This design was run with a modified .lib file in place of the original IHP SG13G2 PDK's. Gate delays, capacitances and power were changed (see the excerpt below), so these are not the results of the original IHP SG13G2. The PDK's .lef, .gds and wire RC files are unchanged.

## src/rtl/sync_fifo_mc_pkg.sv

```systemverilog
// rtl/sync_fifo_mc_pkg.sv - shared constants and helpers for the multi-channel FIFO
package sync_fifo_mc_pkg;

    localparam int DEF_DATA_WIDTH = 8;
    localparam int DEF_FIFO_DEPTH = 16;
    localparam int DEF_NUM_CH     = 4;

    // Channel index width; a single-channel FIFO still carries a 1-bit index.
    function automatic int ch_width(input int num_ch);
        return (num_ch > 1) ? $clog2(num_ch) : 1;
    endfunction

    function automatic int level_lsb(input int ch, input int aw);
        return ch * (aw + 1);
    endfunction

endpackage

```

## src/rtl/sync_fifo_mc_if.sv

```systemverilog
// rtl/sync_fifo_mc_if.sv - write/read/status bundle of the multi-channel FIFO
interface sync_fifo_mc_if
    import sync_fifo_mc_pkg::*;
#(
    parameter int DATA_WIDTH = DEF_DATA_WIDTH,
    parameter int FIFO_DEPTH = DEF_FIFO_DEPTH,
    parameter int NUM_CH     = DEF_NUM_CH
);
    localparam int AW = $clog2(FIFO_DEPTH);
    localparam int CW = ch_width(NUM_CH);

    logic                       wr_en;
    logic [CW-1:0]              wr_ch;
    logic [DATA_WIDTH-1:0]      wr_data;
    logic                       rd_en;
    logic [CW-1:0]              rd_ch;
    logic [DATA_WIDTH-1:0]      rd_data;
    logic                       rd_valid;
    logic [NUM_CH-1:0]          full;
    logic [NUM_CH-1:0]          empty;
    logic [NUM_CH-1:0]          almost_full;
    logic [NUM_CH*(AW+1)-1:0]   level;
    logic                       err_clr;
    logic [NUM_CH-1:0]          wr_ovf;
    logic [NUM_CH-1:0]          rd_udf;

    modport master (
        output wr_en, wr_ch, wr_data, rd_en, rd_ch, err_clr,
        input  rd_data, rd_valid, full, empty, almost_full, level, wr_ovf, rd_udf
    );

    modport slave (
        input  wr_en, wr_ch, wr_data, rd_en, rd_ch, err_clr,
        output rd_data, rd_valid, full, empty, almost_full, level, wr_ovf, rd_udf
    );

endinterface

```

## src/rtl/sync_fifo_mc_ctrl.sv

```systemverilog
// rtl/sync_fifo_mc_ctrl.sv - one channel's pointer pair, status flags and sticky errors
// Sticky wr_ovf/rd_udf exist only when SYNC_FIFO_MC_ERR_EN is defined.
module sync_fifo_mc_ctrl
    import sync_fifo_mc_pkg::*;
#(
    parameter int FIFO_DEPTH = DEF_FIFO_DEPTH,
    parameter int AF_THRESH  = FIFO_DEPTH - 2,
    localparam int AW        = $clog2(FIFO_DEPTH)
) (
    input  logic          clk,
    input  logic          rst_n,
    input  logic          wr_req,
    input  logic          rd_req,
    input  logic          err_clr,
    output logic          wr_acc,
    output logic          rd_acc,
    output logic [AW-1:0] wr_addr,
    output logic [AW-1:0] rd_addr,
    output logic          full,
    output logic          empty,
    output logic          almost_full,
    output logic [AW:0]   level,
    output logic          wr_ovf,
    output logic          rd_udf
);
    localparam logic [AW:0] AF_LEVEL = (AW+1)'(AF_THRESH);

    logic [AW:0] wr_ptr;
    logic [AW:0] rd_ptr;

    always_ff @(posedge clk or negedge rst_n) begin
        if (!rst_n) begin
            wr_ptr <= '0;
            rd_ptr <= '0;
        end else begin
            if (wr_acc) wr_ptr <= wr_ptr + 1'b1;
            if (rd_acc) rd_ptr <= rd_ptr + 1'b1;
        end
    end

    // Flags come from start-of-cycle pointers only, so a same-cycle read never unblocks a write.
    assign empty       = (wr_ptr == rd_ptr);
    assign full        = (wr_ptr[AW] != rd_ptr[AW]) && (wr_ptr[AW-1:0] == rd_ptr[AW-1:0]);
    assign level       = wr_ptr - rd_ptr;
    assign almost_full = (level >= AF_LEVEL);
    assign wr_acc      = wr_req && !full;
    assign rd_acc      = rd_req && !empty;
    assign wr_addr     = wr_ptr[AW-1:0];
    assign rd_addr     = rd_ptr[AW-1:0];

`ifdef SYNC_FIFO_MC_ERR_EN
    always_ff @(posedge clk or negedge rst_n) begin
        if (!rst_n) begin
            wr_ovf <= 1'b0;
            rd_udf <= 1'b0;
        end else if (err_clr) begin
            wr_ovf <= 1'b0;
            rd_udf <= 1'b0;
        end else begin
            if (wr_req && full)  wr_ovf <= 1'b1;
            if (rd_req && empty) rd_udf <= 1'b1;
        end
    end
`else
    logic unused_err_clr;
    assign unused_err_clr = err_clr;
    assign wr_ovf = 1'b0;
    assign rd_udf = 1'b0;
`endif

endmodule

```

## src/rtl/sync_fifo_mc.sv

```systemverilog
// rtl/sync_fifo_mc.sv - single-clock multi-channel FIFO: shared storage, channel decode, read register
module sync_fifo_mc
    import sync_fifo_mc_pkg::*;
#(
    parameter int DATA_WIDTH = DEF_DATA_WIDTH,
    parameter int FIFO_DEPTH = DEF_FIFO_DEPTH,
    parameter int NUM_CH     = DEF_NUM_CH,
    parameter int AF_THRESH  = FIFO_DEPTH - 2
) (
    input  logic           clk,
    input  logic           rst_n,
    sync_fifo_mc_if.slave  bus
);
    localparam int AW = $clog2(FIFO_DEPTH);
    localparam int CW = ch_width(NUM_CH);

    logic [DATA_WIDTH-1:0] mem [NUM_CH*FIFO_DEPTH];

    logic [NUM_CH-1:0] wr_acc, rd_acc;
    logic [NUM_CH-1:0] full_v, empty_v, af_v, ovf_v, udf_v;
    logic [AW-1:0]     wr_addr_a [NUM_CH];
    logic [AW-1:0]     rd_addr_a [NUM_CH];
    logic [AW:0]       level_a   [NUM_CH];
    logic [CW+AW-1:0]  wr_addr, rd_addr;
    logic [DATA_WIDTH-1:0] rd_data_q;
    logic              rd_valid_q;

    // Out-of-range channel indices match no controller, so such requests vanish without side effects.
    for (genvar c = 0; c < NUM_CH; c++) begin : g_ch
        sync_fifo_mc_ctrl #(
            .FIFO_DEPTH (FIFO_DEPTH),
            .AF_THRESH  (AF_THRESH)
        ) u_ctrl (
            .clk         (clk),
            .rst_n       (rst_n),
            .wr_req      (bus.wr_en && (bus.wr_ch == CW'(c))),
            .rd_req      (bus.rd_en && (bus.rd_ch == CW'(c))),
            .err_clr     (bus.err_clr),
            .wr_acc      (wr_acc[c]),
            .rd_acc      (rd_acc[c]),
            .wr_addr     (wr_addr_a[c]),
            .rd_addr     (rd_addr_a[c]),
            .full        (full_v[c]),
            .empty       (empty_v[c]),
            .almost_full (af_v[c]),
            .level       (level_a[c]),
            .wr_ovf      (ovf_v[c]),
            .rd_udf      (udf_v[c])
        );
    end

    always_comb begin
        wr_addr   = '0;
        rd_addr   = '0;
        bus.level = '0;
        for (int c = 0; c < NUM_CH; c++) begin
            if (wr_acc[c]) wr_addr = {CW'(c), wr_addr_a[c]};
            if (rd_acc[c]) rd_addr = {CW'(c), rd_addr_a[c]};
            bus.level[level_lsb(c, AW) +: AW+1] = level_a[c];
        end
    end

    always_ff @(posedge clk) begin
        if (|wr_acc) mem[wr_addr] <= bus.wr_data;
    end

    always_ff @(posedge clk or negedge rst_n) begin
        if (!rst_n) begin
            rd_data_q  <= '0;
            rd_valid_q <= 1'b0;
        end else begin
            rd_valid_q <= |rd_acc;
            if (|rd_acc) rd_data_q <= mem[rd_addr];
        end
    end

    assign bus.rd_data     = rd_data_q;
    assign bus.rd_valid    = rd_valid_q;
    assign bus.full        = full_v;
    assign bus.empty       = empty_v;
    assign bus.almost_full = af_v;
    assign bus.wr_ovf      = ovf_v;
    assign bus.rd_udf      = udf_v;

endmodule
```

## src/flat_wrapper.sv

```systemverilog
// flat-port wrapper written by rule: the top's interface ports become plain ports
module sync_fifo_mc_flat import sync_fifo_mc_pkg::*;
#(
    parameter int DATA_WIDTH = DEF_DATA_WIDTH,
    parameter int FIFO_DEPTH = DEF_FIFO_DEPTH,
    parameter int NUM_CH     = DEF_NUM_CH,
    parameter int AF_THRESH  = FIFO_DEPTH - 2
)
  (clk, rst_n, bus_wr_en, bus_wr_ch, bus_wr_data, bus_rd_en, bus_rd_ch, bus_err_clr, bus_rd_data, bus_rd_valid, bus_full, bus_empty, bus_almost_full, bus_level, bus_wr_ovf, bus_rd_udf);
  sync_fifo_mc_if #(.DATA_WIDTH(DATA_WIDTH), .FIFO_DEPTH(FIFO_DEPTH), .NUM_CH(NUM_CH)) bus_i ();
  input  logic clk;
  input  logic rst_n;
  input wire logic [$bits(bus_i.wr_en)-1:0] bus_wr_en;
  input wire logic [$bits(bus_i.wr_ch)-1:0] bus_wr_ch;
  input wire logic [$bits(bus_i.wr_data)-1:0] bus_wr_data;
  input wire logic [$bits(bus_i.rd_en)-1:0] bus_rd_en;
  input wire logic [$bits(bus_i.rd_ch)-1:0] bus_rd_ch;
  input wire logic [$bits(bus_i.err_clr)-1:0] bus_err_clr;
  output wire logic [$bits(bus_i.rd_data)-1:0] bus_rd_data;
  output wire logic [$bits(bus_i.rd_valid)-1:0] bus_rd_valid;
  output wire logic [$bits(bus_i.full)-1:0] bus_full;
  output wire logic [$bits(bus_i.empty)-1:0] bus_empty;
  output wire logic [$bits(bus_i.almost_full)-1:0] bus_almost_full;
  output wire logic [$bits(bus_i.level)-1:0] bus_level;
  output wire logic [$bits(bus_i.wr_ovf)-1:0] bus_wr_ovf;
  output wire logic [$bits(bus_i.rd_udf)-1:0] bus_rd_udf;
  assign bus_i.wr_en = bus_wr_en;
  assign bus_i.wr_ch = bus_wr_ch;
  assign bus_i.wr_data = bus_wr_data;
  assign bus_i.rd_en = bus_rd_en;
  assign bus_i.rd_ch = bus_rd_ch;
  assign bus_i.err_clr = bus_err_clr;
  assign bus_rd_data = bus_i.rd_data;
  assign bus_rd_valid = bus_i.rd_valid;
  assign bus_full = bus_i.full;
  assign bus_empty = bus_i.empty;
  assign bus_almost_full = bus_i.almost_full;
  assign bus_level = bus_i.level;
  assign bus_wr_ovf = bus_i.wr_ovf;
  assign bus_rd_udf = bus_i.rd_udf;
  sync_fifo_mc #(.DATA_WIDTH(DATA_WIDTH), .FIFO_DEPTH(FIFO_DEPTH), .NUM_CH(NUM_CH), .AF_THRESH(AF_THRESH)) u_core (.clk(clk), .rst_n(rst_n), .bus(bus_i));
endmodule
```

## config.mk

```make
export PLATFORM = ihp-sg13g2
export DESIGN_NAME = sync_fifo_mc_flat
export DESIGN_NICKNAME = d
export VERILOG_FILES = /design/src/rtl/sync_fifo_mc_pkg.sv /design/src/rtl/sync_fifo_mc_if.sv /design/src/rtl/sync_fifo_mc_ctrl.sv /design/src/rtl/sync_fifo_mc.sv /design/src/flat_wrapper.sv
export SDC_FILE = /design/constraint.sdc
export NUM_CORES = 1
export LEC_CHECK = 0
export ABC_CLOCK_PERIOD_IN_PS = 10000
export BUFFER_PORTS_ARGS = -buffer_cell sg13g2_buf_2
export CORE_MARGIN = 17
export CORE_UTILIZATION = 35
export CTS_CLUSTER_DIAMETER = 50
export DETAILED_ROUTE_END_ITERATION = 10
export LIB_FILES = /design/modified/sg13g2_stdcell_typ_1p20V_25C.lib
export PLACE_DENSITY_LB_ADDON = 0.12
export RECOVER_POWER = 100
export SLEW_MARGIN = 15
export SYNTH_ARGS = -nofsm -noshare
export SYNTH_HDL_FRONTEND = slang
export SYNTH_HIERARCHICAL = 1
export SYNTH_SLANG_ARGS = --single-unit
```

## constraint.sdc

```tcl
create_clock -name clk -period 10 [get_ports clk]
set_input_delay 2 -clock clk [delete_from_list [all_inputs] [get_ports clk]]
set_output_delay 2 -clock clk [all_outputs]
set_load 0.05 [all_outputs]
```

## ihp-sg13g2_excerpts/config.mk

```make
# From ihp-sg13g2/config.mk (excerpt)
# A value set with ?= is a default, which the design's own settings replace.
export DONT_USE_CELLS += \
sg13g2_lgcp_1 \
sg13g2_sighold \
sg13g2_slgcp_1 \
sg13g2_dfrbp_2
export CORE_MARGIN ?= 17.5
export PLACE_DENSITY ?= 0.65
export MIN_ROUTING_LAYER    ?= Metal2
export MAX_ROUTING_LAYER    ?= Metal5
```

## ihp-sg13g2_excerpts/tech.lef

```lef
# From ihp-sg13g2/lef/sg13g2_tech.lef (excerpt)
LAYER Metal2
  TYPE ROUTING ;
  DIRECTION VERTICAL ;
  PITCH 0.48 ;
  WIDTH 0.20 ;
END Metal2
LAYER Metal3
  TYPE ROUTING ;
  DIRECTION HORIZONTAL ;
  PITCH 0.42 ;
  WIDTH 0.20 ;
END Metal3
LAYER Metal4
  TYPE ROUTING ;
  DIRECTION VERTICAL ;
  PITCH 0.48 ;
  WIDTH 0.20 ;
END Metal4
LAYER Metal5
  TYPE ROUTING ;
  DIRECTION HORIZONTAL ;
  PITCH 0.42 ;
  WIDTH 0.20 ;
END Metal5
# From ihp-sg13g2/lef/sg13g2_stdcell.lef (excerpt)
SITE CoreSite
  CLASS CORE ;
  SIZE 0.48 BY 3.78 ;
END CoreSite
```

## ihp-sg13g2_excerpts/setRC.tcl

```tcl
# From ihp-sg13g2/setRC.tcl (excerpt)
# kohm/um and pF/um, for estimates until the routed wires are extracted.
set_layer_rc -layer Metal2 -resistance 2.53519E-03 -capacitance 1.69121E-04
set_layer_rc -layer Metal3 -resistance 1.54329E-03 -capacitance 1.82832E-04
set_layer_rc -layer Metal4 -resistance 6.31424E-04 -capacitance 1.66454E-04
set_layer_rc -layer Metal5 -resistance 6.84051E-04 -capacitance 8.57431E-05
set_wire_rc -signal -resistance 2.07259E-03 -capacitance 1.73072E-04
set_wire_rc -clock -resistance 2.48603E-03 -capacitance 1.44812E-04
```

## ihp-sg13g2_excerpts/modified/cells.lib

```liberty
/* modified .lib (not the original values) */
/* Excerpt of the modified library that the flow read. It holds, for a selection of cell families,
   the type with the most total area after synthesis of the first run. Some cells of the worst setup
   path after layout of the first run are included. Delay tables are given for some arcs of that
   path, cut to the rows and columns near its slews and loads. Where several tables fit an arc's
   edges, the slowest sets its delay; tables that set no delay on this path are left out. The other
   tables are samples, cut to their first index points. Other cells, attributes and tables are
   omitted. */
/* /design/modified/sg13g2_stdcell_typ_1p20V_25C.lib (modified) */
library (sg13g2_stdcell_typ_1p20V_25C) {
  delay_model : table_lookup;
  capacitive_load_unit (1,pf);
  leakage_power_unit : "1pW";
  time_unit : "1ns";
  voltage_unit : "1V";
  nom_voltage : 1.2;
  power_lut_template (POWER_7x7ds1) {
    variable_1 : input_transition_time;
    variable_2 : total_output_net_capacitance;
  }
  lu_table_template (TIMING_DELAY_7x7ds1) {
    variable_1 : input_net_transition;
    variable_2 : total_output_net_capacitance;
  }
  power_lut_template (passive_POWER_7x1ds1) {
    variable_1 : input_transition_time;
  }
  cell (sg13g2_a21oi_1) {
    area : 9.072;
    pin (Y) {
      direction : "output";
      function : "!((A1*A2)+B1)";
      timing () {
        related_pin : "B1";
        timing_sense : negative_unate;
        timing_type : combinational;
        when : "(A1 * !A2)";
        cell_rise (TIMING_DELAY_7x7ds1) {
          index_1 ("0.0186, 0.0966");
          index_2 ("0.039, 0.0648");
          values ( \
            "0.359736, 0.559798", \
            "0.407286, 0.607965" \
          );
        }
      }
    }
    pin (A1) {
      direction : "input";
      capacitance : 0.00415921;
    }
    pin (A2) {
      direction : "input";
      capacitance : 0.0042083;
    }
    pin (B1) {
      direction : "input";
      capacitance : 0.00397204;
    }
  }
  cell (sg13g2_a22oi_1) {
    area : 10.8486;
    cell_leakage_power : 73.5985;
    pin (Y) {
      direction : "output";
      function : "!((A1*A2)+(B1*B2))";
    }
    pin (A1) {
      direction : "input";
      capacitance : 0.00428298;
    }
    pin (A2) {
      direction : "input";
      capacitance : 0.00427205;
    }
    pin (B1) {
      direction : "input";
      capacitance : 0.00419226;
    }
    pin (B2) {
      direction : "input";
      capacitance : 0.00416124;
    }
  }
  cell (sg13g2_and2_1) {
    area : 9.072;
    cell_leakage_power : 67.4289;
    pin (X) {
      direction : "output";
      function : "(A*B)";
      timing () {
        related_pin : "A";
        timing_sense : positive_unate;
        timing_type : combinational;
        cell_rise (TIMING_DELAY_7x7ds1) {
          index_1 ("0.0186, 0.0966, 0.174");
          index_2 ("0.001, 0.0234");
          values ( \
            "0.102761, 0.209377", \
            "0.152655, 0.26078", \
            "0.185397, 0.294802" \
          );
        }
      }
    }
    pin (A) {
      direction : "input";
      capacitance : 0.00322905;
    }
    pin (B) {
      direction : "input";
      capacitance : 0.00322087;
    }
  }
  cell (sg13g2_buf_1) {
    area : 7.2576;
    pin (X) {
      direction : "output";
      function : "A";
      timing () {
        related_pin : "A";
        timing_sense : positive_unate;
        timing_type : combinational;
        cell_rise (TIMING_DELAY_7x7ds1) {
          index_1 ("0.0186, 0.0966, 0.174");
          index_2 ("0.001, 0.0234, 0.039");
          values ( \
            "0.0646112, 0.14991, 0.206558", \
            "0.107867, 0.193996, 0.250738", \
            "0.134924, 0.222013, 0.278646" \
          );
        }
      }
    }
    pin (A) {
      direction : "input";
      capacitance : 0.00242183;
    }
  }
  cell (sg13g2_buf_8) {
    area : 23.5872;
    cell_leakage_power : 547.225;
    pin (X) {
      direction : "output";
      function : "A";
    }
    pin (A) {
      direction : "input";
      capacitance : 0.00916538;
    }
  }
  cell (sg13g2_dfrbpq_1) {
    area : 48.9888;
    cell_leakage_power : 234.837;
    pin (Q) {
      direction : "output";
      function : "IQ";
      timing () {
        related_pin : "CLK";
        timing_sense : non_unate;
        timing_type : rising_edge;
        cell_rise (TIMING_DELAY_7x7ds1) {
          index_1 ("0.0186, 0.0966");
          index_2 ("0.001, 0.0234, 0.039");
          values ( \
            "0.214147, 0.303532, 0.362875", \
            "0.26562, 0.355792, 0.415294" \
          );
        }
      }
    }
    pin (CLK) {
      direction : "input";
      capacitance : 0.00398834;
      internal_power () {
        rise_power (passive_POWER_7x1ds1) {
          index_1 ("0.0186, 0.0966, 0.174");
          values ( \
            "0.0113782, 0.0109803, 0.0110075" \
          );
        }
      }
    }
    pin (D) {
      direction : "input";
      capacitance : 0.00204425;
    }
    pin (RESET_B) {
      direction : "input";
      capacitance : 0.00732479;
    }
    ff (IQ,IQN) {
      clear : "RESET_B'";
      clocked_on : "CLK";
      next_state : "D";
    }
  }
  cell (sg13g2_inv_1) {
    area : 5.4432;
    cell_leakage_power : 26.4613;
    pin (Y) {
      direction : "output";
      function : "!(A)";
      timing () {
        related_pin : "A";
        timing_sense : negative_unate;
        timing_type : combinational;
        cell_fall (TIMING_DELAY_7x7ds1) {
          index_1 ("0.0186, 0.0966, 0.174, 0.3294");
          index_2 ("0.001, 0.0234, 0.039");
          values ( \
            "0.0316152, 0.114716, 0.169507", \
            "0.0630979, 0.187382, 0.247216", \
            "0.0801468, 0.241513, 0.311913", \
            "0.101709, 0.322516, 0.413333" \
          );
        }
      }
    }
    pin (A) {
      direction : "input";
      capacitance : 0.00378503;
    }
  }
  cell (sg13g2_mux2_1) {
    area : 18.144;
    cell_leakage_power : 125.633;
    pin (X) {
      direction : "output";
      function : "(!S*A0)+(S*A1)";
      timing () {
        related_pin : "S";
        timing_sense : positive_unate;
        timing_type : combinational;
        when : "(!A0 * A1)";
        cell_fall (TIMING_DELAY_7x7ds1) {
          index_1 ("0.6408, 1.263");
          index_2 ("0.001, 0.0234");
          values ( \
            "0.361017, 0.476277", \
            "0.455563, 0.587678" \
          );
        }
      }
      internal_power () {
        related_pin : "S";
        rise_power (POWER_7x7ds1) {
          index_1 ("0.0186, 0.0966, 0.174");
          index_2 ("0.001, 0.0234, 0.039");
          values ( \
            "0.0136152, 0.0141861, 0.0142273", \
            "0.0134781, 0.0140201, 0.0141077", \
            "0.0134313, 0.0138671, 0.0139595" \
          );
        }
      }
    }
    pin (A0) {
      direction : "input";
      capacitance : 0.0040596;
    }
    pin (A1) {
      direction : "input";
      capacitance : 0.00421153;
    }
    pin (S) {
      direction : "input";
      capacitance : 0.00737345;
    }
  }
  cell (sg13g2_nand2_1) {
    area : 7.2576;
    cell_leakage_power : 34.1232;
    pin (Y) {
      direction : "output";
      function : "!(A*B)";
      timing () {
        related_pin : "A";
        timing_sense : negative_unate;
        timing_type : combinational;
        cell_fall (TIMING_DELAY_7x7ds1) {
          index_1 ("1.263, 2.5074");
          index_2 ("0.0648, 0.108, 0.18");
          values ( \
            "1.03557, 1.37191, 1.84846", \
            "1.40086, 1.84515, 2.44779" \
          );
        }
      }
      internal_power () {
        related_pin : "B";
        rise_power (POWER_7x7ds1) {
          index_1 ("0.0186, 0.0966, 0.174");
          index_2 ("0.001, 0.0234");
          values ( \
            "0.00186061, 0.00200133", \
            "0.0017151, 0.00187149", \
            "0.00182606, 0.00181267" \
          );
        }
      }
    }
    pin (A) {
      direction : "input";
      capacitance : 0.00314566;
    }
    pin (B) {
      direction : "input";
      capacitance : 0.00324615;
    }
  }
  cell (sg13g2_nor2b_1) {
    area : 9.072;
    cell_leakage_power : 58.6161;
    pin (Y) {
      direction : "output";
      function : "!(A+!B_N)";
    }
    pin (A) {
      direction : "input";
      capacitance : 0.00444369;
    }
    pin (B_N) {
      direction : "input";
      capacitance : 0.00344421;
    }
  }
  cell (sg13g2_nor3_1) {
    area : 9.072;
    pin (Y) {
      direction : "output";
      function : "!(A+B+C)";
      timing () {
        related_pin : "C";
        timing_sense : negative_unate;
        timing_type : combinational;
        cell_rise (TIMING_DELAY_7x7ds1) {
          index_1 ("0.0966, 0.174");
          index_2 ("0.039, 0.0648, 0.108");
          values ( \
            "0.591458, 0.908109, 1.43839", \
            "0.633478, 0.950442, 1.47952" \
          );
        }
      }
    }
    pin (A) {
      direction : "input";
      capacitance : 0.00457669;
    }
    pin (B) {
      direction : "input";
      capacitance : 0.00459384;
    }
    pin (C) {
      direction : "input";
      capacitance : 0.00440612;
    }
  }
  cell (sg13g2_o21ai_1) {
    area : 9.072;
    cell_leakage_power : 91.1808;
    pin (Y) {
      direction : "output";
      function : "!((A1+A2)*B1)";
      timing () {
        related_pin : "A2";
        timing_sense : negative_unate;
        timing_type : combinational;
        cell_rise (TIMING_DELAY_7x7ds1) {
          index_1 ("0.0966, 0.174");
          index_2 ("0.001, 0.0234");
          values ( \
            "0.114267, 0.32759", \
            "0.141105, 0.372834" \
          );
        }
      }
    }
    pin (A1) {
      direction : "input";
      capacitance : 0.00472017;
    }
    pin (A2) {
      direction : "input";
      capacitance : 0.00467684;
    }
    pin (B1) {
      direction : "input";
      capacitance : 0.00449348;
    }
  }
  cell (sg13g2_or4_1) {
    area : 14.5152;
    cell_leakage_power : 76.9476;
    pin (X) {
      direction : "output";
      function : "(A+B+C+D)";
      timing () {
        related_pin : "A";
        timing_sense : positive_unate;
        timing_type : combinational;
        cell_rise (TIMING_DELAY_7x7ds1) {
          index_1 ("0.0186, 0.0966");
          index_2 ("0.001, 0.0234, 0.039");
          values ( \
            "0.087815, 0.178348, 0.235789", \
            "0.143819, 0.234153, 0.291613" \
          );
        }
      }
    }
    pin (A) {
      direction : "input";
      capacitance : 0.00258785;
    }
    pin (B) {
      direction : "input";
      capacitance : 0.00249715;
    }
    pin (C) {
      direction : "input";
      capacitance : 0.00246439;
    }
    pin (D) {
      direction : "input";
      capacitance : 0.00238229;
    }
  }
  cell (sg13g2_tielo) {
    area : 7.2576;
    cell_leakage_power : 28.924;
    pin (L_LO) {
      direction : "output";
      function : "0";
    }
  }
  cell (sg13g2_xnor2_1) {
    area : 14.5152;
    cell_leakage_power : 81.8021;
    pin (Y) {
      direction : "output";
      function : "!(A^B)";
      timing () {
        related_pin : "A";
        timing_sense : non_unate;
        timing_type : combinational;
        cell_rise (TIMING_DELAY_7x7ds1) {
          index_1 ("0.0186, 0.0966");
          index_2 ("0.001, 0.0234, 0.039");
          values ( \
            "0.0756106, 0.259117, 0.384122", \
            "0.113894, 0.30383, 0.429342" \
          );
        }
      }
    }
    pin (A) {
      direction : "input";
      capacitance : 0.00674615;
    }
    pin (B) {
      direction : "input";
      capacitance : 0.00610597;
    }
  }
}
```

(results with the modified .lib)
# ---- The excerpt's cells in the synthesized netlist of the first run
# cell count area_um2
set synth_cell_usage {}
lappend synth_cell_usage {dfrbpq_1 561 27482.7}
lappend synth_cell_usage {mux2_1 560 10160.6}
lappend synth_cell_usage {nand2_1 166 1204.8}
lappend synth_cell_usage {buf_8 37 872.7}
lappend synth_cell_usage {buf_1 115 834.6}
lappend synth_cell_usage {xnor2_1 56 812.9}
lappend synth_cell_usage {a22oi_1 52 564.1}
lappend synth_cell_usage {a21oi_1 55 499.0}
lappend synth_cell_usage {o21ai_1 37 335.7}
lappend synth_cell_usage {and2_1 28 254.0}
lappend synth_cell_usage {nor2b_1 25 226.8}
lappend synth_cell_usage {inv_1 29 157.9}
lappend synth_cell_usage {or4_1 7 101.6}
lappend synth_cell_usage {nor3_1 6 54.4}
lappend synth_cell_usage {tielo 4 29.0}
lappend synth_cell_usage {{types not in the excerpt (30)} 463 7841.8}
lappend synth_cell_usage {{all cells} 2201 51432.6}

# ---- Worst setup path after layout of the first run, arc by arc
# Loads are pin plus wire capacitance. Wire resistance can move a delay away from a plain table lookup.
dict set report layout_launch {
  path_kind {input to register}
  port_arrival_ns 2.0000
}
# cell pins edges input_wire_delay_ns input_transition_ns fanout load_cap_pF arc_delay_ns t_out_ns
set layout_path_arcs {}
lappend layout_path_arcs {buf_1 {A -> X} {rise -> rise} 0.0000 0.0001 3 0.0160 0.1111 2.1112}
lappend layout_path_arcs {inv_1 {A -> Y} {rise -> fall} 0.0002 0.0941 2 0.0111 0.1172 2.2285}
lappend layout_path_arcs {nor3_1 {B -> Y} {fall -> rise} 0.0001 0.0850 1 0.0044 0.1726 2.4012}
lappend layout_path_arcs {inv_1 {A -> Y} {rise -> fall} 0.0000 0.1395 1 0.0058 0.1033 2.5045}
lappend layout_path_arcs {a21oi_1 {B1 -> Y} {fall -> rise} 0.0001 0.0701 8 0.0499 0.4752 2.9797}
lappend layout_path_arcs {nor2b_1 {B_N -> Y} {rise -> rise} 0.0010 0.5724 3 0.0147 0.3821 3.3628}
lappend layout_path_arcs {a22oi_1 {B2 -> Y} {rise -> fall} 0.0001 0.2447 1 0.0080 0.1736 3.5365}
lappend layout_path_arcs {o21ai_1 {A2 -> Y} {fall -> rise} 0.0001 0.1677 1 0.0052 0.1825 3.7191}
lappend layout_path_arcs {mux2_1 {A0 -> X} {rise -> rise} 0.0000 0.1388 5 0.0298 0.3183 4.0374}
lappend layout_path_arcs {inv_1 {A -> Y} {rise -> fall} 0.0005 0.1969 3 0.0165 0.2010 4.2390}
lappend layout_path_arcs {nor3_1 {C -> Y} {fall -> rise} 0.0001 0.1540 8 0.1026 1.4005 5.6396}
lappend layout_path_arcs {nand2_1 {A -> Y} {rise -> fall} 0.0039 1.7873 8 0.0979 1.4801 7.1236}
lappend layout_path_arcs {mux2_1 {S -> X} {fall -> fall} 0.0019 1.1881 1 0.0052 0.4682 7.5937}
dict set report layout_capture {
  arrival_time_ns 7.5938
  required_ns 10.3016
  path_slack_ns 2.7078
}

(results with the modified .lib)
==> results of run 1 <==
==> cells in the final DEF, fill, tap and decap left out, types with 4 or more instances in the layout <==
master	netlist	final
a21o_1	12	12
a21oi_1	55	63
a221oi_1	22	22
a22oi_1	52	52
and2_1	28	28
and3_1	8	8
and4_1	10	10
and4_2	4	4
buf_1	115	224
buf_16	3	145
buf_2	46	13
buf_4	56	29
buf_8	37	19
dfrbpq_1	561	561
inv_1	29	30
inv_4	1	22
mux2_1	560	560
mux4_1	91	91
nand2_1	166	174
nand2b_1	20	20
nand3_1	52	52
nand3b_1	9	9
nand4_1	31	31
nor2_1	25	28
nor2_2	7	4
nor2b_1	25	26
nor3_1	6	7
o21ai_1	37	37
or2_1	9	9
or4_1	7	7
tiehi	1	512
tielo	4	8
xnor2_1	56	56
xor2_1	19	19
==> synthesized netlist by cell type, types with 46 or more instances <==
master,count
mux2_1,560
nand2_1,166
buf_4,56
dfrbpq_1,561
nand3_1,52
xnor2_1,56
buf_1,115
a22oi_1,52
mux4_1,91
a21oi_1,55
buf_2,46
==> power by group through the flow <==
stage                     Sequential (uW)  Combinational (uW)  Clock, uW
final                                4190                2480       4520
after CTS                            4200                2570       4550
after detailed placement             4230                2560          0
after global routing                 4240                2640       4650
after floorplan                      4160                2140          0
after global placement               4210                2550          0
==> cells by family (layout without fill, tap and decap cells) <==
kind of cell | Yosys count | in the layout | synth area share [%]
compound gates | 189 | 189 | 3.947
buf+inv | 288 | 484 | 6.318
other cells | 5 | 520 | 0.07055
mux | 651 | 651 | 26.50
xor+xnor | 75 | 75 | 2.117
simple gates | 432 | 432 | 7.616
flops | 561 | 561 | 53.43
==> final timing paths <==
kind | start | to | slack (ns) | depth (start not counted)
min reg2reg | u_core/g_ch[2].u_ctrl/wr_ptr[4] | u_core/g_ch[2].u_ctrl/wr_ptr[4] | 0.47 | 1
min in group asynchronous | rst_n | u_core/g_ch[2].u_ctrl/rd_ptr[4] | 2.04 | 1
max | bus_wr_en | u_core/mem[42][1] | 2.71 | 13
min | u_core/g_ch[2].u_ctrl/wr_ptr[4] | u_core/g_ch[2].u_ctrl/wr_ptr[4] | 0.47 | 1
max in group asynchronous | rst_n | u_core/g_ch[1].u_ctrl/rd_ptr[3] | 6.90 | 4
max reg2reg | u_core/g_ch[2].u_ctrl/wr_ptr[3] | u_core/bus.rd_data[2] | 3.48 | 13
==> registers in the layout, summed over array words and instances (netlist names) <==
name,flops
u_core/g_ch.u_ctrl/rd_ptr,20
u_core/g_ch.u_ctrl/wr_ptr,20
u_core/bus.rd_valid,1
u_core/mem,512
u_core/bus.rd_data,8
==> metrics by stage <==
stage | util (%) | instances | area (um2) | setup WS (ns)
after floorplan | - | 2716 | 55170 | 5.199
after global placement | 37.25 | 2696 | 53930 | 2.249
after detailed placement | 37.25 | 2696 | 53930 | 2.284
after CTS | 42.57 | 2912 | 61630 | 2.838
after global routing | 42.44 | 2912 | 61450 | 2.036
final | 42.44 | 2912 | 61450 | 2.708
==> critical path: stages <==
cell	delay, ns
buf_1	0.11
inv_1	0.12
nor3_1	0.17
inv_1	0.10
a21oi_1	0.48
nor2b_1	0.38
a22oi_1	0.17
o21ai_1	0.18
mux2_1	0.32
inv_1	0.20
nor3_1	1.40
nand2_1	1.48
mux2_1	0.47
==> area by class of cell <==
cell class	instances	area [um2]
Fill cell	8409	83340
Sequential cell	561	27480
Multi-Input combinational cell	1347	20570
Clock buffer	193	7446
Tie cell	520	3774
Timing Repair Buffer	237	1744
Clock inverter	23	257.6
Inverter	31	170.6
==> layer usage <==
metal | vias up | wire (um)
Metal5 | - | 0
Metal4 | 2 | 1793
Metal3 | 182 | 51580
Metal2 | 8309 | 53400
Metal1 | 9202 | -
==> flow_metrics.env, run 1 <==
export IMPL_outcome="complete, but fails checks"
export IMPL_violations="max-fanout violations"
export IMPL_synth_top_cell_area_share_pct=53.43
export IMPL_syn2layout_area_growth_pct=19.47
export IMPL_vias=17695
export IMPL_ys_flop_type="dfrbpq_1"
export IMPL_syn_area_um2=51430
export IMPL_hp_class="flip-flop to flip-flop"
export IMPL_required_ns=10.30
export IMPL_drtAntennaViolNets=0
export IMPL_fp_coreArea_um2=144800
export IMPL_intPower_uw=8643
export IMPL_critPathKind="input port to flip-flop"
export IMPL_drc_errors=0
export IMPL_clkPwrFrac_pct=40.4
export IMPL_max_slew_margin_rel_pct=28.72
export IMPL_fin_crit_sh_pct=72.92
export IMPL_antennaDiodeCount=0
export IMPL_min_period_ns=7.292
export IMPL_die_x_um=417.4
export IMPL_first_global_vias=19358
export IMPL_cts_setup_buffers=0
export IMPL_grt_overflow_total=0
export IMPL_critPathMaxFanout=8
export IMPL_yosysWarnings=8
export IMPL_cap_violations=0
export IMPL_tightest_slew_ns=1.787
export IMPL_syn_avg_cell_area_um2=23.37
export IMPL_switching_share_pct=22.73
export IMPL_cellPowerDensity_nw_per_um2=182.1
export IMPL_final_hold_viol_count=0
export IMPL_initial_core_util_pct=35.52
export IMPL_place_gp_congestion=0.4552
export IMPL_die_height_um=417.4
export IMPL_p_comb_share_pct=22.2
export IMPL_ys_ff_latch=561
export IMPL_post_cts_resized=0
export IMPL_drv_fanout=1
export IMPL_use_metal2_pct=18.01
export IMPL_power_leakage_uw=2.883
export IMPL_total_power_uw=11190
export IMPL_first_pass_iters=5
export IMPL_p_switching_uw=2543
export IMPL_clock_skew_ns=0.01263
export IMPL_grt_antenna_before_repair=0
export IMPL_gr_max_usage_layer="Metal2"
export IMPL_cts_inserted_buffers=127
export IMPL_root_buffer="buf_16"
export IMPL_hold_slack_ns=0.4665
export IMPL_ys_seq_area_share_pct=53.43
export IMPL_clock_sinks=561
export IMPL_grt_first_pass_wirelength_um=155500
export IMPL_yosysTopAreaCell="dfrbpq_1"
export IMPL_rsz0062_at_grt="no"
export IMPL_metal3_usage_pct=14.02
export IMPL_setup_viol=0
export IMPL_fmax_mhz=137.1
export IMPL_tap_cells=0
export IMPL_track_usage_pct=7.928
export IMPL_cp_data_arrival_time_ns=7.59
export IMPL_metal4_usage_pct=0
export IMPL_vias_per_cell=6.077
export IMPL_port_buffers=56
export IMPL_fin_nets=2842
export IMPL_drtIter0Drc=716
export IMPL_cts_max_path_buffers=3
export IMPL_cts_tree="done"
export IMPL_grt_max_degree=17
export IMPL_cts_max_level=4
export IMPL_critPathCaptureType="flip-flop"
export IMPL_setup_tns_ns=0
export IMPL_insertion_delay_ns=0.49
export IMPL_ios=66
export IMPL_hold_buffers=0
export IMPL_critPathLaunchType="input port"
export IMPL_dp_hpwl_um=78900
export IMPL_path_clk_slew_ns=0.03
export IMPL_finalWirelength_um=106800
export IMPL_ir_worst_vdd_mv=4.363
export IMPL_dieArea_um2=174200
export IMPL_maxSlewViolCount=0
export IMPL_ys_types=45
export IMPL_netlist_instances=2201
export IMPL_wl_per_cell_um=36.67
export IMPL_synthTopCellsByArea="dfrbpq_1 53%, mux2_1 20%, mux4_1 6.7%"
export IMPL_drive_gt1_share_pct=8.585
export IMPL_rows=100
export IMPL_power_share_sequential_pct=37.5
Note: power is estimated with default switching activity, not from simulation.
==> inputs of run 2 (changes only) <==
--- a/config.mk
+++ b/config.mk
@@ -5,7 +5,7 @@
 export SDC_FILE = /design/constraint.sdc
 export NUM_CORES = 1
 export LEC_CHECK = 0
-export ABC_CLOCK_PERIOD_IN_PS = 10000
+export ABC_CLOCK_PERIOD_IN_PS = 6000
 export BUFFER_PORTS_ARGS = -buffer_cell sg13g2_buf_2
 export CORE_MARGIN = 17
 export CORE_UTILIZATION = 35
==> constraint.sdc (replaced) <==
create_clock -name clk -period 6 [get_ports clk]
set_input_delay 1.2 -clock clk [delete_from_list [all_inputs] [get_ports clk]]
set_output_delay 1.2 -clock clk [all_outputs]
set_load 0.05 [all_outputs]
(results with the modified .lib)
==> run 2 against run 1 <==
Against the previous run:
- non-clock buffer count is 68 higher
- critical path type is now flip-flop to flip-flop
- sequential power is 67% higher
- cell count is 2.0% higher
- clock-buffer cell count is 5 lower
- largest cell class unchanged
- die area stayed put
- sequential cell count stayed put
- clock skew is 0.012 ns higher
- the flow still finishes with violations (max-fanout violations)
- critical endpoint is now u_core/mem[12][7]
- clock power is 65% higher
- worst setup slack worse by 1.8 ns
==> flow_metrics.env, run 2 (same netlist as run 1, synthesis figures left out) <==
export IMPL_outcome="complete, but fails checks"
export IMPL_violations="max-fanout violations"
export IMPL_metal3_usage_pct=14.22
export IMPL_tightest_slew_ns=0.8048
export IMPL_vias_per_cell=5.997
export IMPL_ios=66
export IMPL_cp_buffers_inverters=0
export IMPL_wl_per_cell_um=36.29
export IMPL_path_clk_slew_ns=0.04
export IMPL_crit_cells=11
export IMPL_cp_data_arrival_time_ns=5.46
export IMPL_drv_fanout=1
export IMPL_cp_common_cell="mux2_1"
export IMPL_dp_hpwl_um=79600
export IMPL_switching_share_pct=22.81
export IMPL_drc_errors=0
export IMPL_regToRegSetupSlack_ns=0.86
export IMPL_hp_class="flip-flop to flip-flop"
export IMPL_r2r_start="u_core/g_ch[0].u_ctrl/rd_ptr[3]"
export IMPL_mostFrequentLayoutCell="dfrbpq_1"
export IMPL_min_from="u_core/g_ch[1].u_ctrl/wr_ptr[4]"
export IMPL_first_global_vias=19484
export IMPL_intPower_uw=14360
export IMPL_clock_sinks=561
export IMPL_p_switching_uw=4246
export IMPL_fp_coreArea_um2=144800
export IMPL_metal4_usage_pct=0.04064
export IMPL_stdcell_count=2971
export IMPL_setup_tns_ns=0
export IMPL_insertion_delay_ns=0.51
export IMPL_fmax_mhz=194.5
export IMPL_p_comb_share_pct=22.4
export IMPL_drive_gt1_share_pct=9.155
export IMPL_final_hold_viol_count=0
export IMPL_clkPwrFrac_pct=40.0
export IMPL_cts_tree="done"
export IMPL_cp_slowest_stage_delay_ns=0.89
export IMPL_worst_r2r_cell_count=11
export IMPL_worstHoldPathCells=1
export IMPL_power_share_sequential_pct=37.5
export IMPL_post_cts_resized=0
export IMPL_grt_antenna_before_repair=0
export IMPL_largest_reg_flops=512
export IMPL_cap_violations=0
export IMPL_die_x_um=417.4
export IMPL_regMostFlops="u_core/mem"
export IMPL_root_buffer="buf_16"
export IMPL_syn2layout_area_growth_pct=20.54
export IMPL_critPathKind="flip-flop to flip-flop"
export IMPL_hold_buffers=0
export IMPL_die_height_um=417.4
export IMPL_vias=17818
export IMPL_antennaDiodeCount=0
export IMPL_ir_worst_vdd_mv=10.98
export IMPL_rsz0062_at_grt="no"
export IMPL_cts_setup_buffers=0
export IMPL_place_gp_congestion=0.4527
export IMPL_track_usage_pct=8.048
export IMPL_critPathLaunchType="flip-flop"
export IMPL_fin_crit_sh_pct=85.69
export IMPL_crit_chain="xnor2_1 > and4_1 > a21oi_1 > nor2b_1 > a22oi_1 > o21ai_1 > mux2_1 > nor2_1 > and2_1 > nand2_1 > mux2_1"
export IMPL_final_util_pct=42.82
export IMPL_first_pass_iters=4
export IMPL_critPathSlowestCell="nand2_1"
export IMPL_crit_family="simple AND/OR/NAND/NOR gates"
export IMPL_gr_max_usage_layer="Metal2"
export IMPL_grt_first_pass_wirelength_um=157600
export IMPL_clock_skew_ns=0.02416
export IMPL_port_buffers=56
export IMPL_rows=100
export IMPL_cts_max_level=4
export IMPL_post_place_cells=2764
export IMPL_max_slew_margin_rel_pct=67.90
export IMPL_drtIter0Drc=777
export IMPL_cts_max_path_buffers=3
export IMPL_critPathCaptureType="flip-flop"
export IMPL_cts_inserted_buffers=122
export IMPL_required_ns=6.32
export IMPL_tap_cells=0
export IMPL_use_metal2_pct=18.26
export IMPL_drtAntennaViolNets=0
export IMPL_dieArea_um2=174200
export IMPL_min_period_ns=5.141
export IMPL_grt_overflow_total=0
export IMPL_power_leakage_uw=2.872
export IMPL_hold_path_end="u_core/g_ch[1].u_ctrl/wr_ptr[4]"
export IMPL_grt_max_degree=17
export IMPL_initial_core_util_pct=35.52
export IMPL_final_cell_mix="561 x dfrbpq_1, 560 x mux2_1, 512 x tiehi, 263 x buf_1, 172 x nand2_1"
export IMPL_setup_viol=0
export IMPL_maxSlewViolCount=0
export IMPL_critPathMaxFanout=8
export IMPL_reg2reg_to="u_core/mem[12][7]"
export IMPL_largest_registers="u_core/mem: 512 flops, u_core/g_ch.u_ctrl/rd_ptr: 20 flops, u_core/g_ch.u_ctrl/wr_ptr: 20 flops"
export IMPL_cellPowerDensity_nw_per_um2=300.2
export IMPL_fin_nets=2905
export IMPL_finalWirelength_um=107800
==> run 2: cell types whose count changed in the layout (fill, tap and decap cells not counted), sizes merged <==
cell / change
inv: -4
buf: +63
==> run 2: worst reg2reg max path, stage by stage, from the launching register on <==
cell and delay [ns]:
dfrbpq_1 0.43, xnor2_1 0.50, and4_1 0.43, a21oi_1 0.41, nor2b_1 0.27, a22oi_1 0.20, o21ai_1 0.13, mux2_1 0.37
nor2_1 0.20, and2_1 0.72, nand2_1 0.89, mux2_1 0.40
==> run 2: through the flow <==
step	area [um2]	setup WS, ns	hold WS [ns]	total power (uW)
final	62000	0.8585	0.4618	18610
after global routing	62000	0.3812	0.4875	19180
after CTS	62170	0.9781	0.4672	18820
after detailed placement	54590	0.6342	0.4542	11360
after global placement	54590	0.5814	0.4499	11310
after floorplan	55170	1.999	0.4319	10490
==> run 2: power groups by stage <==
stage          sequential (uW)  clock, uW  combinational (uW)
6_report                  6980       7450                4180
5_1_grt                   7070       7660                4460
4_1_cts                   7000       7500                4330
3_5_place_dp              7060          0                4310
3_3_place_gp              7030          0                4280
2_1_floorplan             6930          0                3570
==> run 2: how the worst max path moves through the flow <==
| stage | start | end | slack (ns) |
|---|---|---|---|
| 2_1_floorplan | bus_rd_en | u_core/bus.rd_data[0] | 2.00 |
| 3_3_place_gp | bus_rd_en | u_core/bus.rd_data[7] | 0.58 |
| 3_5_place_dp | bus_rd_en | u_core/bus.rd_data[7] | 0.63 |
| 4_1_cts | u_core/g_ch[2].u_ctrl/wr_ptr[3] | u_core/bus.rd_data[7] | 0.98 |
| 5_1_grt | u_core/g_ch[0].u_ctrl/rd_ptr[3] | u_core/mem[2][3] | 0.38 |
| 6_report | u_core/g_ch[0].u_ctrl/rd_ptr[3] | u_core/mem[12][7] | 0.86 |
==> run 2: layout make-up <==
class                   instances  area [um2]
flip-flops and latches        561       27480
repair buffers                305        2415
inverters                      31       176.0
multi-input cells            1347       20580
tie cells                     520        3774
clock buffers                 188        7357
clock inverters                19       214.1
fillers                      8367       82790
==> run 2: layer usage <==
metal / up-vias / wire, um
Metal5: - / 0
Metal1: 9329 / -
Metal3: 210 / 51950
Metal2: 8277 / 54690
Metal4: 2 / 1185
==> inputs of run 3 (changes only) <==
--- a/config.mk
+++ b/config.mk
@@ -8,7 +8,8 @@
 export ABC_CLOCK_PERIOD_IN_PS = 6000
 export BUFFER_PORTS_ARGS = -buffer_cell sg13g2_buf_2
 export CORE_MARGIN = 17
-export CORE_UTILIZATION = 35
+export CORE_UTILIZATION = 55
+export CTS_BUF_LIST = sg13g2_buf_2 sg13g2_buf_4 sg13g2_buf_8
 export CTS_CLUSTER_DIAMETER = 50
 export DETAILED_ROUTE_END_ITERATION = 10
 export LIB_FILES = /design/modified/sg13g2_stdcell_typ_1p20V_25C.lib
(results with the modified .lib)
==> run 3 against run 2 <==
Against the previous run:
- the flow still finishes with violations (max-fanout violations)
- sequential share of layout area rose by 3.1 points
- critical path depth rose by 2
- critical endpoint is now u_core/bus.rd_data[0]
- register-to-register slack got worse by 0.31 ns
- clock-buffer cell count fell by 41
==> flow_metrics.env, run 3 (same netlist as run 1, synthesis figures left out) <==
export IMPL_place_gp_congestion=0.4954
export IMPL_power_share_sequential_pct=46.9
export IMPL_maxSlewViolCount=0
export IMPL_fp_coreArea_um2=92320
export IMPL_wl_per_cell_um=32.48
export IMPL_first_global_vias=19361
export IMPL_ir_worst_vdd_mv=5.189
export IMPL_intPower_uw=11120
export IMPL_vias=18062
export IMPL_min_period_ns=5.452
export IMPL_root_buffer="buf_8"
export IMPL_clock_sinks=561
export IMPL_fin_nets=2899
export IMPL_grt_max_degree=17
export IMPL_rsz0062_at_grt="no"
export IMPL_cp_data_arrival_time_ns=5.82
export IMPL_cts_max_path_buffers=3
export IMPL_cellPowerDensity_nw_per_um2=256.4
export IMPL_critPathLaunchType="flip-flop"
export IMPL_hold_buffers=0
export IMPL_outcome="complete, but fails checks"
export IMPL_cts_max_level=4
export IMPL_stdcell_count=2941
export IMPL_insertion_delay_ns=0.54
export IMPL_setup_viol=0
export IMPL_path_clk_slew_ns=0.05
export IMPL_tightest_slew_ns=1.285
export IMPL_largest_registers="u_core/mem: 512 flops, u_core/g_ch.u_ctrl/rd_ptr: 20 flops, u_core/g_ch.u_ctrl/wr_ptr: 20 flops"
export IMPL_drv_fanout=1
export IMPL_clock_skew_ns=0.01306
export IMPL_ios=66
export IMPL_cts_tree="done"
export IMPL_post_cts_resized=0
export IMPL_die_height_um=339.8
export IMPL_fmax_mhz=183.4
export IMPL_clkPwrFrac_pct=25.7
export IMPL_antennaDiodeCount=0
export IMPL_initial_core_util_pct=55.72
export IMPL_die_x_um=339.8
export IMPL_critPathCaptureType="flip-flop"
export IMPL_fin_crit_sh_pct=90.87
export IMPL_drc_errors=0
export IMPL_finalWirelength_um=95520
export IMPL_mostFrequentLayoutCell="dfrbpq_1"
export IMPL_final_cell_mix="561 x dfrbpq_1, 560 x mux2_1, 512 x tiehi, 279 x buf_1, 172 x nand2_1"
export IMPL_grt_overflow_total=0
export IMPL_final_hold_viol_count=0
export IMPL_largest_reg_flops=512
export IMPL_post_place_cells=2772
export IMPL_cap_violations=0
export IMPL_critPathMaxFanout=8
export IMPL_setup_tns_ns=0
export IMPL_hp_class="flip-flop to flip-flop"
export IMPL_switching_share_pct=25.11
export IMPL_wl_metal2_um=49520
export IMPL_cts_setup_buffers=0
export IMPL_syn2layout_area_growth_pct=12.63
export IMPL_wl_metal3_um=43280
export IMPL_max_slew_margin_rel_pct=48.76
export IMPL_critPathKind="flip-flop to flip-flop"
export IMPL_vias_per_cell=6.141
export IMPL_tap_cells=0
export IMPL_required_ns=6.37
export IMPL_p_switching_uw=3730
export IMPL_drtAntennaViolNets=0
export IMPL_dp_hpwl_um=71480
export IMPL_pre_cts_ws_ns=0.6777
export IMPL_grt_first_pass_wirelength_um=144800
export IMPL_violations="max-fanout violations"
export IMPL_track_usage_pct=10.74
export IMPL_first_pass_iters=4
export IMPL_finalWorstSetupSlack_ns=0.5476
export IMPL_p_comb_share_pct=27.4
export IMPL_grt_antenna_before_repair=0
export IMPL_dr_wl_metal4_um=2643
export IMPL_regMostFlops="u_core/mem"
export IMPL_rows=80
export IMPL_port_buffers=56
export IMPL_dieArea_um2=115500
export IMPL_cts_inserted_buffers=108
export IMPL_drtIter0Drc=1001
export IMPL_drive_gt1_share_pct=7.616
export IMPL_power_leakage_uw=1.280
[run 3: cell types whose count changed in the layout (fill, tap and decap cells not counted), moves of 2 or more]
cell / change
buf_8: +101
buf_1: +16
nor2_2: -2
buf_4: -7
inv_4: +3
nor2_1: +2
buf_16: -143
[run 3: area by class of cell]
type / count / area (um2)
fillers: 4406 / 34380
flip-flops and latches: 561 / 27480
multi-input cells: 1347 / 20580
tie cells: 520 / 3774
clock buffers: 147 / 3304
repair buffers: 313 / 2379
clock inverters: 22 / 239.5
inverters: 31 / 170.6
[run 3: power groups by stage]
stage	Combinational (uW)	Sequential [uW]	Clock, uW
finish	4070	6970	3820
global route	4300	7040	3990
CTS	4180	6970	3830
detailed placement	4160	7050	0
global placement	4120	7010	0
floorplan	3570	6930	0
[run 3: worst max-delay path, cell delays in order, from the launching register on]
cell,delay (ns)
dfrbpq_1,0.41
xnor2_1,0.47
and4_1,0.43
a21oi_1,0.34
buf_1,0.28
nor2b_2,0.28
and3_2,0.36
or2_1,0.47
buf_8,0.32
buf_1,0.57
mux4_1,0.58
nand2_1,0.09
nand4_1,0.34
or4_1,0.33
[run 3: worst paths after layout]
check | startpoint | end | slack (ns) | cells past startpoint
max | u_core/g_ch[1].u_ctrl/rd_ptr[3] | u_core/bus.rd_data[0] | 0.55 | 13
min | u_core/g_ch[3].u_ctrl/wr_ptr[4] | u_core/g_ch[3].u_ctrl/wr_ptr[4] | 0.48 | 1
max reg2reg | u_core/g_ch[1].u_ctrl/rd_ptr[3] | u_core/bus.rd_data[0] | 0.55 | 13
min reg2reg | u_core/g_ch[3].u_ctrl/wr_ptr[4] | u_core/g_ch[3].u_ctrl/wr_ptr[4] | 0.48 | 1
max in group asynchronous | rst_n | u_core/g_ch[3].u_ctrl/wr_ptr[3] | 3.58 | 4
min in group asynchronous | rst_n | u_core/g_ch[0].u_ctrl/rd_ptr[3] | 1.09 | 1
[run 3: stage by stage]
step	hold WS (ns)	utilization, %	power (uW)	area, um2
2_1_floorplan	0.4319	-	10490	55170
3_3_place_gp	0.4469	59.10	11130	54560
3_5_place_dp	0.4627	59.10	11210	54560
4_1_cts	0.4813	62.94	14980	58110
5_1_grt	0.4930	62.75	15330	57930
6_report	0.4792	62.75	14850	57930
[run 3: layer usage]
layer	track usage, %	share of wire (%)	vias to the layer above
Metal1	-	-	9278
Metal2	25.86	52	8411
Metal3	17.70	45	367
Metal4	0.2156	2.8	6
Metal5	0	0.083	-
